## config.mk

```make
export PLATFORM = ihp-sg13g2
export DESIGN_NAME = keypad_entry_buffer
export DESIGN_NICKNAME = d
export VERILOG_FILES = /design/src/rtl/keypad_pkg.sv /design/src/rtl/keypad_entry_buffer_scanner.sv /design/src/rtl/keypad_entry_buffer.sv
export SDC_FILE = /design/constraint.sdc
export NUM_CORES = 1
export LEC_CHECK = 0
export BUFFER_PORTS_ARGS = -buffer_cell sg13g2_buf_2
export CORE_AREA = 18 18 169 172
export CTS_CLUSTER_SIZE = 8
export DETAILED_ROUTE_END_ITERATION = 10
export DIE_AREA = 0 0 187 190
export PLACE_DENSITY_LB_ADDON = 0.1
export SKIP_CTS_REPAIR_TIMING = 1
export SYNTH_ARGS = -nofsm -noshare
export SYNTH_HDL_FRONTEND = slang
export SYNTH_SLANG_ARGS = --single-unit
```

## constraint.sdc

```tcl
create_clock -name clk -period 2.3 [get_ports clk]
set_input_delay 0.345 -clock clk [delete_from_list [all_inputs] [get_ports clk]]
set_output_delay 0.345 -clock clk [all_outputs]
set_load 0.03 [all_outputs]
```

## src/rtl/keypad_pkg.sv

```systemverilog
// Shared keypad definitions: special key codes, scanner states and the matrix keymap.
package keypad_pkg;

  localparam logic [3:0] KEY_CLR   = 4'hD;
  localparam logic [3:0] KEY_BKSP  = 4'hE;
  localparam logic [3:0] KEY_ENTER = 4'hF;

  typedef enum logic [2:0] {
    ST_IDLE,
    ST_SCAN0,
    ST_SCAN1,
    ST_SCAN2,
    ST_SCAN3,
    ST_PRESSED,
    ST_WAIT_REL
  } scan_state_t;

  // Lowest active (low) row index wins when several rows are pulled down.
  function automatic logic [3:0] keymap(input logic [1:0] c, input logic [3:0] row);
    logic [1:0] r;
    if (!row[0])      r = 2'd0;
    else if (!row[1]) r = 2'd1;
    else if (!row[2]) r = 2'd2;
    else              r = 2'd3;
    case ({c, r})
      4'h0:    return 4'h1;
      4'h1:    return 4'h4;
      4'h2:    return 4'h7;
      4'h3:    return KEY_BKSP;
      4'h4:    return 4'h2;
      4'h5:    return 4'h5;
      4'h6:    return 4'h8;
      4'h7:    return 4'h0;
      4'h8:    return 4'h3;
      4'h9:    return 4'h6;
      4'hA:    return 4'h9;
      4'hB:    return KEY_ENTER;
      4'hC:    return 4'hA;
      4'hD:    return 4'hB;
      4'hE:    return 4'hC;
      default: return KEY_CLR;
    endcase
  endfunction

endpackage

```

## src/rtl/keypad_entry_buffer_scanner.sv

```systemverilog
// Keypad matrix scanner: tick divider, column scan FSM and press/release debounce.
// state       | meaning
// ST_IDLE     | all columns driven, waiting for any row low
// ST_SCAN0..3 | one column driven low, looking for the pressed column
// ST_PRESSED  | confirming the latched key over DEBOUNCE ticks
// ST_WAIT_REL | event sent, waiting for DEBOUNCE released ticks
module keypad_scanner
  import keypad_pkg::*;
#(
  parameter int SCAN_DIV_W = 20,
  parameter int DEBOUNCE   = 2
) (
  input  logic       clk,
  input  logic       rst,
  input  logic       en,
  input  logic [3:0] row,
  output logic [3:0] col,
  output logic       key_valid,
  output logic [3:0] key_code
);

  localparam logic [2:0] DEB_LAST = 3'(DEBOUNCE - 1);

  logic [SCAN_DIV_W-1:0] div;
  logic                  tick;
  scan_state_t           state;
  scan_state_t           scan_next;
  logic [1:0]            scan_idx;
  logic [1:0]            lat_col;
  logic [3:0]            lat_row;
  logic [2:0]            deb;

  assign tick = &div;

  always_comb begin
    scan_next = ST_IDLE;
    scan_idx  = 2'd0;
    case (state)
      ST_SCAN0: begin scan_next = ST_SCAN1; scan_idx = 2'd0; end
      ST_SCAN1: begin scan_next = ST_SCAN2; scan_idx = 2'd1; end
      ST_SCAN2: begin scan_next = ST_SCAN3; scan_idx = 2'd2; end
      ST_SCAN3: begin scan_next = ST_IDLE;  scan_idx = 2'd3; end
      default:  ;
    endcase
  end

  always_ff @(posedge clk or posedge rst) begin
    if (rst) begin
      div       <= '0;
      state     <= ST_IDLE;
      col       <= 4'h0;
      lat_col   <= 2'd0;
      lat_row   <= 4'hF;
      deb       <= 3'd0;
      key_valid <= 1'b0;
      key_code  <= 4'h0;
    end else begin
      div       <= div + SCAN_DIV_W'(1);
      key_valid <= 1'b0;
      if (tick) begin
        case (state)
          ST_IDLE: begin
            if (row != 4'hF) begin
              state <= ST_SCAN0;
              col   <= 4'b1110;
            end
          end
          ST_SCAN0, ST_SCAN1, ST_SCAN2, ST_SCAN3: begin
            if (row != 4'hF) begin
              // col keeps driving the hit column through PRESSED/WAIT_REL
              state   <= ST_PRESSED;
              lat_col <= scan_idx;
              lat_row <= row;
              deb     <= 3'd0;
            end else begin
              state <= scan_next;
              col   <= (state == ST_SCAN3) ? 4'h0 : {col[2:0], 1'b1};
            end
          end
          ST_PRESSED: begin
            if (row == lat_row) begin
              if (deb == DEB_LAST) begin
                state <= ST_WAIT_REL;
                deb   <= 3'd0;
                if (en) begin
                  key_valid <= 1'b1;
                  key_code  <= keymap(lat_col, lat_row);
                end
              end else begin
                deb <= deb + 3'd1;
              end
            end else begin
              state <= ST_IDLE;
              col   <= 4'h0;
            end
          end
          ST_WAIT_REL: begin
            if (row == 4'hF) begin
              if (deb == DEB_LAST) begin
                state <= ST_IDLE;
                col   <= 4'h0;
              end else begin
                deb <= deb + 3'd1;
              end
            end else begin
              deb <= 3'd0;
            end
          end
          default: begin
            state <= ST_IDLE;
            col   <= 4'h0;
          end
        endcase
      end
    end
  end

endmodule

```

## src/rtl/keypad_entry_buffer.sv

```systemverilog
// Keypad front end: scanner plus a DEPTH-digit entry buffer with backspace, clear
// and a valid/ready commit port that freezes the buffer until the entry is taken.
module keypad_entry_buffer
  import keypad_pkg::*;
#(
  parameter int DEPTH      = 8,
  parameter int SCAN_DIV_W = 20,
  parameter int DEBOUNCE   = 2,
  localparam int CW        = $clog2(DEPTH + 1)
) (
  input  logic               clk,
  input  logic               rst,
  input  logic               en,
  input  logic [3:0]         row,
  output logic [3:0]         col,
  output logic               key_valid,
  output logic [3:0]         key_code,
  output logic [4*DEPTH-1:0] digits,
  output logic [CW-1:0]      count,
  output logic               full,
  output logic               overflow,
  output logic               commit_valid,
  input  logic               commit_ready,
  output logic [4*DEPTH-1:0] commit_data,
  output logic [CW-1:0]      commit_len
);

  localparam logic [CW-1:0] DEPTH_C = CW'(DEPTH);

  logic [3:0] mem [DEPTH];

  keypad_scanner #(
    .SCAN_DIV_W(SCAN_DIV_W),
    .DEBOUNCE  (DEBOUNCE)
  ) u_scanner (
    .clk      (clk),
    .rst      (rst),
    .en       (en),
    .row      (row),
    .col      (col),
    .key_valid(key_valid),
    .key_code (key_code)
  );

  always_comb begin
    digits = '0;
    for (int i = 0; i < DEPTH; i++) digits[4*i +: 4] = mem[i];
  end

  assign full = (count == DEPTH_C);

  always_ff @(posedge clk or posedge rst) begin
    if (rst) begin
      for (int i = 0; i < DEPTH; i++) mem[i] <= 4'h0;
      count        <= '0;
      overflow     <= 1'b0;
      commit_valid <= 1'b0;
      commit_data  <= '0;
      commit_len   <= '0;
    end else begin
      overflow <= 1'b0;
      // A key event landing while an entry is pending is dropped, including the handshake cycle.
      if (commit_valid) begin
        if (commit_ready) begin
          commit_valid <= 1'b0;
          count        <= '0;
          for (int i = 0; i < DEPTH; i++) mem[i] <= 4'h0;
        end
      end else if (key_valid) begin
        if (key_code <= 4'd9) begin
          if (count < DEPTH_C) begin
            for (int i = 0; i < DEPTH; i++)
              if (CW'(i) == count) mem[i] <= key_code;
            count <= count + CW'(1);
          end else begin
            overflow <= 1'b1;
          end
        end else begin
          case (key_code)
            KEY_BKSP: begin
              if (count != '0) begin
                for (int i = 0; i < DEPTH; i++)
                  if (CW'(i) == count - CW'(1)) mem[i] <= 4'h0;
                count <= count - CW'(1);
              end
            end
            KEY_CLR: begin
              count <= '0;
              for (int i = 0; i < DEPTH; i++) mem[i] <= 4'h0;
            end
            KEY_ENTER: begin
              if (count != '0) begin
                commit_valid <= 1'b1;
                commit_data  <= digits;
                commit_len   <= count;
              end
            end
            default: ;
          endcase
        end
      end
    end
  end

endmodule

```

==> flow_metrics.tcl, run 1 <==
set metrics [dict create \
    layout_commonest_cell "dfrbpq_1" \
    yosysSeqAreaShare_pct 56.0 \
    max_freq_mhz 565 \
    nets 696 \
    core_area_sq_mm 0.0228 \
    synth_seq_cells 115 \
    grt_max_degree 17 \
    worst_slew_pin_slew_ns 0.421 \
    violations "fanout limit" \
    drt_pre_antenna_iters 4 \
    vias 4322 \
    cp_max_fo 6 \
    slew_headroom_pct 83.2 \
    synthesis.area_sq_mm 0.0101 \
    min_path_type "input port to register" \
    p_leak_nw 735 \
    synth_cells 546 \
    vdd_drop_max_mv 4.09 \
    drv_fanout 1 \
    internal_power_mw 4.79 \
    grt_pass1_vias 4446 \
    antenna_found_initial 0 \
    yosysWarnings 1 \
    rsz0062_at_grt "false" \
    design.die.area_sq_mm 0.0355 \
    final_util_pct 54.5 \
    powerDensity_mw_per_mm2 455 \
    p_seq_share_pct 47.8 \
    synth_compound_area_share_pct 10.3 \
    synth_comb_area_leader "simple AND/OR/NAND/NOR gates" \
    worstSkewPairLatency_ns 0.37 \
    synthMuxAreaShare_pct 7.94 \
    fillers 1239 \
    htreeDepth 5 \
    syn_nets 554 \
    drive_above_1_share_pct 21.9 \
    layout_common_cells "115 x dfrbpq_1, 98 x buf_2, 53 x o21ai_1, 50 x nor2_1, 44 x mux2_1" \
    hold_violations 0 \
    clkSlewWorstSetupHoldPaths_ns 0.02 \
    gp_congestion 0.472 \
    swShare_pct 15.1 \
    tritoncts.num_buffers 49 \
    hpwlAfterDp_microns 14100 \
    syn2layout_area_growth_pct 23.4 \
    root_buffer "buf_8" \
    portBuffers 91 \
    p_clk_share_pct 50.7 \
    fin_crit_ns 1.77 \
    crit_path_end_kind "register" \
    pwr-share-comb_pct 1.5 \
    tap-cell-count 0 \
    die_h_microns 190 \
    finalSetupViolations 0 \
    start_kind "register" \
    netlist-cell-type-count 34 \
    setup-tns-final_ns 0 \
    clockBufferDepth 3 \
    outcome "finished, violations left" \
    drt_wl_total_microns 18600 \
    gr-total-overflow 0 \
    crit_required_ns 2.54 \
    grt_pass1_wl_microns 29400 \
    start_util_pct 44.1 \
    diodes 0 \
    fin_worst_skew_ns 0.0179 \
    worstSetupPathType "register to register" \
    syn_avg_cell_area_sq_um 18.4 \
    wire_per_inst_microns 26.6 \
    io_pins 92 \
    die_w_microns 187 \
    ant_nets 0 \
    drc 0 \
    drv_slew 0 \
    synth_xor_area_share_pct 3.75 \
    arrival_ns 2.01 \
    cts_tree "done" \
    grt_usage_pct 7.10 \
    yosys.area_share.simple_pct 16.8 \
    via_per_inst 6.18 \
    rows 40 \
    maxCapViolCount 0 \
    clock_sinks 115 \
    final.period_utilization_pct 77.0 \
    p_sw_mw 0.854 \
    drt_iter0_drc 199 \
]
-- per-stage QoR --
stage               power [mW]  cells  instance area, sq um  hold slack (ns)  setup slack (ns)
floorplan                 2.77    546                 10100            0.256             0.739
global placement          2.80    637                 10800            0.270             0.594
detailed placement        2.80    637                 10800            0.268             0.507
CTS                       5.68    699                 12400            0.140             0.496
global route              5.79    699                 12400            0.133             0.366
finish                    5.65    699                 12400            0.152             0.529
-- routing by layer --
metal | GRT usage, % | up-vias | routed length [microns]
Metal1 | - | 2266 | -
Metal2 | 18.2 | 1968 | 10400
Metal3 | 10.9 | 88 | 7790
Metal4 | 0.0615 | 0 | 435
Metal5 | 0 | - | 0
-- state kept, by name, indices dropped and copies added, names as in the netlist --
name	count
u_scanner.lat_col	2
count	4
commit_valid	1
u_scanner.deb	3
u_scanner.div	20
digits	32
u_scanner.col	4
u_scanner.key_code	4
commit_data	32
u_scanner.key_valid	1
overflow	1
u_scanner.lat_row	4
u_scanner.state	3
commit_len	4
-- final timing paths --
kind                                            start                          endpoint  slack [ns]  cells after the start
hold reg to reg            u_scanner.div[5]$_DFF_PP0_        u_scanner.div[5]$_DFF_PP0_        0.27                      1
hold / removal                                 row[0]  u_scanner.lat_row[0]$_DFFE_PP1P_        0.15                      2
max in group asynchronous                         rst      u_scanner.deb[2]$_DFFE_PP0P_        1.40                      5
setup reg to reg           u_scanner.div[0]$_DFF_PP0_      u_scanner.col[2]$_DFFE_PP0P_        0.53                      6
min in group asynchronous                         rst        commit_data[0]$_DFFE_PP0P_        0.24                      2
setup / recovery           u_scanner.div[0]$_DFF_PP0_      u_scanner.col[2]$_DFFE_PP0P_        0.53                      6
-- synth_stat cells (all sizes together) --
| library cell | instances | area share, % |
|---|---|---|
| mux2 | 44 | 7.9 |
| dfrbpq | 115 | 56 |
| nand3b | 4 | 0.51 |
| a221oi | 2 | 0.29 |
| dlygate4sd1 | 1 | 0.14 |
| and2 | 5 | 0.45 |
| nor2 | 52 | 3.8 |
| and3 | 3 | 0.38 |
| buf | 43 | 3.6 |
| xnor2 | 19 | 2.7 |
| nand2 | 41 | 3.0 |
| inv | 26 | 1.4 |
| nand3 | 21 | 1.9 |
| or2 | 4 | 0.36 |
| nor4 | 7 | 0.87 |
| o21ai | 53 | 4.8 |
| xor2 | 7 | 1.0 |
| or3 | 3 | 0.38 |
| a22oi | 6 | 0.65 |
| a21oi | 15 | 1.4 |
| nor2b | 6 | 0.54 |
| a21o | 25 | 3.2 |
| nand4 | 17 | 1.8 |
| and4 | 4 | 0.60 |
| nand2b | 7 | 0.63 |
| or4 | 3 | 0.43 |
| nor3 | 13 | 1.2 |
-- worst max-delay path, stage by stage, from the launching register on --
cell      delay [ns]
dfrbpq_1        0.22
nand4_1         0.28
nor4_2          0.21
and4_2          0.24
nand3_1         0.21
nand3b_1        0.31
mux2_1          0.19
-- logic make-up (layout without fill, tap and decap cells) --
family	after synthesis	after routing
xor gates and xnor gates	26	26
buffers and inverters	70	223
muxes	44	44
and+or+nand+nor	190	190
AOI/OAI and AO/OA	101	101
DFF	115	115
-- cell type report --
cell class,instances,area [sq um],share of cell area [%]
inverters,26,143,1.15
multi-input cells,361,3900,31.4
clock inverters,13,70.8,0.570
clock buffers,49,1500,12.1
flip-flops and latches,115,5630,45.4
repair buffers,135,1160,9.33
-- power by group through the flow --
stage | Combinational, mW | Clock (mW) | Sequential, mW
floorplan | 0.0510 | 0 | 2.72
global placement | 0.0840 | 0 | 2.72
detailed placement | 0.0857 | 0 | 2.72
CTS | 0.0857 | 2.90 | 2.70
global route | 0.0937 | 3.00 | 2.70
finish | 0.0844 | 2.87 | 2.70
No activity file was read; power rests on OpenSTA's default activity.
==> inputs of run 2 (changes only) <==
Clock period 2.3 ns to 1.46 ns, I/O delays scaled along.
==> flow_metrics.tcl, run 2 (same netlist as run 1, synthesis figures left out) <==
set metrics [dict create \
    slew_headroom_pct 83.7 \
    internal_power_mw 7.57 \
    violations "fanout limit" \
    p_clk_share_pct 50.7 \
    portBuffers 91 \
    grt_usage_pct 7.31 \
    rows 40 \
    fin_crit_ns 1.38 \
    power.total_mw 8.93 \
    setup-tns-final_ns 0 \
    start_kind "register" \
    worstHoldStart "row[0]" \
    tap-cell-count 0 \
    cts_tree "done" \
    syn2layout_area_growth_pct 27.7 \
    start_util_pct 44.1 \
    slowest_stage "and4_2" \
    p_seq_share_pct 47.6 \
    worstSkewPairLatency_ns 0.37 \
    design.die.area_sq_mm 0.0355 \
    gp_congestion 0.464 \
    path_buf_inv 1 \
    tritoncts.num_buffers 49 \
    fin_worst_skew_ns 0.00464 \
    root_buffer "buf_8" \
    drt_wl_total_microns 19100 \
    pwr-share-comb_pct 1.7 \
    place_worst_setup_slack_ns 0.0197 \
    vias 4449 \
    worst_path_dominant_cell_family "simple AND/OR/NAND/NOR gates" \
    hpwlAfterDp_microns 14300 \
    grt_pass1_vias 4598 \
    startpoint "u_scanner.div[1]$_DFF_PP0_" \
    core_area_sq_mm 0.0228 \
    worst_slew_pin_slew_ns 0.409 \
    worstPathCellList "nand4_1, nor4_2, and4_2, nand3_1, nand3b_1, buf_2, mux2_1" \
    timing.rr.start "u_scanner.div[1]$_DFF_PP0_" \
    slowest_delay_ns 0.24 \
    min_path_type "input port to register" \
    grt_max_degree 17 \
    clkSlewWorstSetupHoldPaths_ns 0.02 \
    htreeDepth 5 \
    cp_max_fo 4 \
    ant_nets 0 \
    placed_cells 666 \
    wl_metal2_microns 10600 \
    powerDensity_mw_per_mm2 695 \
    antenna_found_initial 0 \
    metal3_length_microns 7900 \
    finalSetupViolations 0 \
    drt_pre_antenna_iters 4 \
    grt_pass1_wl_microns 30200 \
    via_per_inst 6.02 \
    gr-total-overflow 0 \
    final.period_utilization_pct 94.4 \
    layout_commonest_cell "dfrbpq_1" \
    vdd_drop_max_mv 11.2 \
    swShare_pct 15.2 \
    die_w_microns 187 \
    p_leak_nw 711 \
    nets 735 \
    layout_common_cells "111 x dfrbpq_1, 100 x buf_2, 66 x buf_1, 53 x o21ai_1, 50 x nor2_1" \
    rsz0062_at_grt "true" \
    maxCapViolCount 0 \
    crit_path_end_kind "register" \
    drt_iter0_drc 226 \
    hold_violations 0 \
    p_sw_mw 1.36 \
    max_freq_mhz 725 \
    clock_sinks 115 \
    metal4_length_microns 654 \
    drv_slew 0 \
    drv_fanout 1 \
    drive_above_1_share_pct 23.1 \
    crit_required_ns 1.71 \
    io_pins 92 \
    arrival_ns 1.63 \
    die_h_microns 190 \
    wire_per_inst_microns 25.9 \
    worstSetupPathType "register to register" \
    worst_slack_ns 0.0815 \
    clockBufferDepth 3 \
    outcome "finished, violations left" \
    diodes 0 \
    drc 0 \
    final_util_pct 56.3 \
    instances_no_fill 739 \
]
==> run 2: cell types whose count changed in the layout (fill, tap and decap cells not counted), moves of 2 or more <==
cell | before | now
buf_4 | 0 | 5
dfrbpq_1 | 115 | 111
buf_2 | 98 | 100
dfrbpq_2 | 0 | 4
buf_1 | 37 | 66
buf_8 | 33 | 37
==> run 2: power by group through the flow <==
stage                     Combinational [mW]  Sequential (mW)  Clock (mW)
after global routing                   0.166             4.25        4.76
after floorplan                       0.0803             4.29           0
after detailed placement               0.149             4.28           0
final                                  0.149             4.25        4.53
after CTS                              0.150             4.25        4.59
after global placement                 0.147             4.28           0
==> run 2: final timing paths <==
check | end | slack (ns) | cells past startpoint
setup reg to reg | u_scanner.col[1]$_DFFE_PP0P_ | 0.08 | 7
setup / recovery | u_scanner.col[1]$_DFFE_PP0P_ | 0.08 | 7
hold / removal | u_scanner.lat_row[0]$_DFFE_PP1P_ | 0.03 | 2
max in group asynchronous | digits[29]$_DFFE_PP0P_ | 0.87 | 4
hold reg to reg | u_scanner.div[0]$_DFF_PP0_ | 0.27 | 1
min in group asynchronous | commit_data[7]$_DFFE_PP0P_ | 0.14 | 2
==> run 2: metal layers <==
layer   global-route usage [%]  vias to the layer above  share of wire [%]
Metal5                       0                        -                  0
Metal4                  0.0615                        0                3.4
Metal3                    11.0                       80                 41
Metal2                    18.9                     2034                 55
Metal1                       -                     2335                  -
==> run 2: cell type report <==
type	instances	area, sq um
Clock buffer	50	1510
Inverter	26	143
Fill cell	1231	9950
Timing Repair Buffer	174	1550
Multi-Input combinational cell	361	3920
Clock inverter	13	70.8
Sequential cell	115	5640
==> run 2: stage by stage <==
stage	instance area, sq um	hold WS (ns)
after floorplan	10100	0.252
after global placement	11100	0.260
after detailed placement	11100	0.265
after CTS	12700	0.00992
after global routing	12800	0.00526
final	12800	0.0257
==> inputs of run 3 (changes only) <==
==> constraint.sdc (replaced) <==
create_clock -name clk -period 1.46 [get_ports clk]
set_input_delay 0.146 -clock clk [delete_from_list [all_inputs] [get_ports clk]]
set_output_delay 0.146 -clock clk [all_outputs]
set_load 0.03 [all_outputs]
==> flow_metrics.tcl, run 3 (same netlist as run 1, synthesis figures left out) <==
set metrics [dict create \
    outcome "finished, violations left" \
    violations "fanout limit" \
    start_kind "register" \
    hold_violations 0 \
    die_w_microns 187 \
    core_area_sq_mm 0.0228 \
    via_per_inst 6.07 \
    cts_tree "done" \
    worst_slew_pin_slew_ns 0.358 \
    min_path_type "input port to register" \
    io_pins 92 \
    worstSetupPathType "register to register" \
    fin_worst_skew_ns 0.0206 \
    p_leak_nw 703 \
    vias 4512 \
    antenna_found_initial 0 \
    die_h_microns 190 \
    tritoncts.num_buffers 49 \
    placed_cells 664 \
    max_freq_mhz 731 \
    design.die.area_sq_mm 0.0355 \
    powerDensity_mw_per_mm2 692 \
    root_buffer "buf_8" \
    maxCapViolCount 0 \
    layout_common_cells "108 x dfrbpq_1, 102 x buf_2, 65 x buf_1, 53 x o21ai_1, 50 x nor2_1" \
    drive_above_1_share_pct 23.3 \
    drt_pre_antenna_iters 4 \
    start_util_pct 44.1 \
    cp_max_fo 8 \
    slowest_delay_ns 0.23 \
    clock_sinks 115 \
    worstPathCellList "buf_1, inv_1, a21oi_1, nand3_1, buf_1, nand4_1, buf_1, nand2_1, o21ai_1" \
    diodes 0 \
    drv_slew 0 \
    instances_no_fill 743 \
    drt_wl_total_microns 19200 \
    setup-tns-final_ns 0 \
    arrival_ns 1.61 \
    rrSetupSlack_ns 0.09 \
    portBuffers 91 \
    gr-total-overflow 0 \
    finalSetupViolations 0 \
    crit_path_end_kind "register" \
    grt_pass1_vias 4646 \
    gp_congestion 0.466 \
    grt_max_degree 17 \
    grt_pass1_wl_microns 30300 \
    tap-cell-count 0 \
    rows 40 \
    rsz0062_at_grt "true" \
    final.period_utilization_pct 93.7 \
    htreeDepth 5 \
    grt_usage_pct 7.36 \
    drv_fanout 1 \
    worstSkewPairLatency_ns 0.37 \
    fin_crit_ns 1.37 \
    vdd_drop_max_mv 7.77 \
    clkSlewWorstSetupHoldPaths_ns 0.02 \
    hpwlAfterDp_microns 14600 \
    slew_headroom_pct 85.7 \
    nets 740 \
    wire_per_inst_microns 25.8 \
    drt_iter0_drc 202 \
    slowest_stage "dfrbpq_1" \
    ant_nets 0 \
    cpMostUsedCell "buf_1" \
    clockBufferDepth 3 \
    syn2layout_area_growth_pct 28.0 \
    layout_commonest_cell "dfrbpq_1" \
    drc 0 \
    crit_required_ns 1.70 \
]
## run 3: worst paths after layout
path / endpoint / from / cells past startpoint
hold / removal: commit_valid$_DFF_PP0_ / commit_ready / 3
hold reg to reg: u_scanner.div[0]$_DFF_PP0_ / u_scanner.div[0]$_DFF_PP0_ / 1
setup / recovery: digits[28]$_DFFE_PP0P_ / u_scanner.key_code[3]$_DFFE_PP0P_ / 9
setup reg to reg: digits[28]$_DFFE_PP0P_ / u_scanner.key_code[3]$_DFFE_PP0P_ / 9
min in group asynchronous: commit_data[7]$_DFFE_PP0P_ / rst / 2
max in group asynchronous: commit_valid$_DFF_PP0_ / rst / 4
## run 3: metal layers
metal   routed length [microns]  track usage [%]  part of all wire [%]
Metal5                        0                0                     0
Metal4                      550           0.0369                   2.9
Metal3                     7920             10.9                    41
Metal2                    10700             19.3                    56
## run 3: cell type report
class | count | area, sq um
Clock buffer | 49 | 1500
Clock inverter | 13 | 70.8
Fill cell | 1270 | 9920
Inverter | 26 | 143
Multi-Input combinational cell | 361 | 3920
Sequential cell | 115 | 5650
Timing Repair Buffer | 179 | 1590
## run 3: per-stage QoR
stage | hold WS, ns | cell area, sq um | utilization (%) | setup WS, ns | power (mW)
2_1_floorplan | 0.227 | 10100 | - | -0.0607 | 4.37
3_3_place_gp | 0.260 | 11100 | 48.6 | 0.0572 | 4.42
3_5_place_dp | 0.265 | 11100 | 48.6 | -0.00946 | 4.42
4_1_cts | -0.0569 | 12700 | 55.5 | -0.0106 | 8.97
5_1_grt | 0.0154 | 12900 | 56.5 | -0.00777 | 9.18
6_report | 0.000542 | 12900 | 56.5 | 0.0914 | 8.91
## run 3: critical path, delay by kind of cell, from the launching register on
| kind | cells | cell delay, ns |
|---|---|---|
| and+or+nand+nor | 3 | 0.29 |
| buffers and inverters | 4 | 0.55 |
| DFF | 1 | 0.23 |
| AOI/OAI and AO/OA | 2 | 0.19 |
## run 3: report_power, final
part,internal [mW],switching [mW]
Clock,3.27,1.24
Sequential,4.24,0.00364
Combinational,0.0524,0.0987
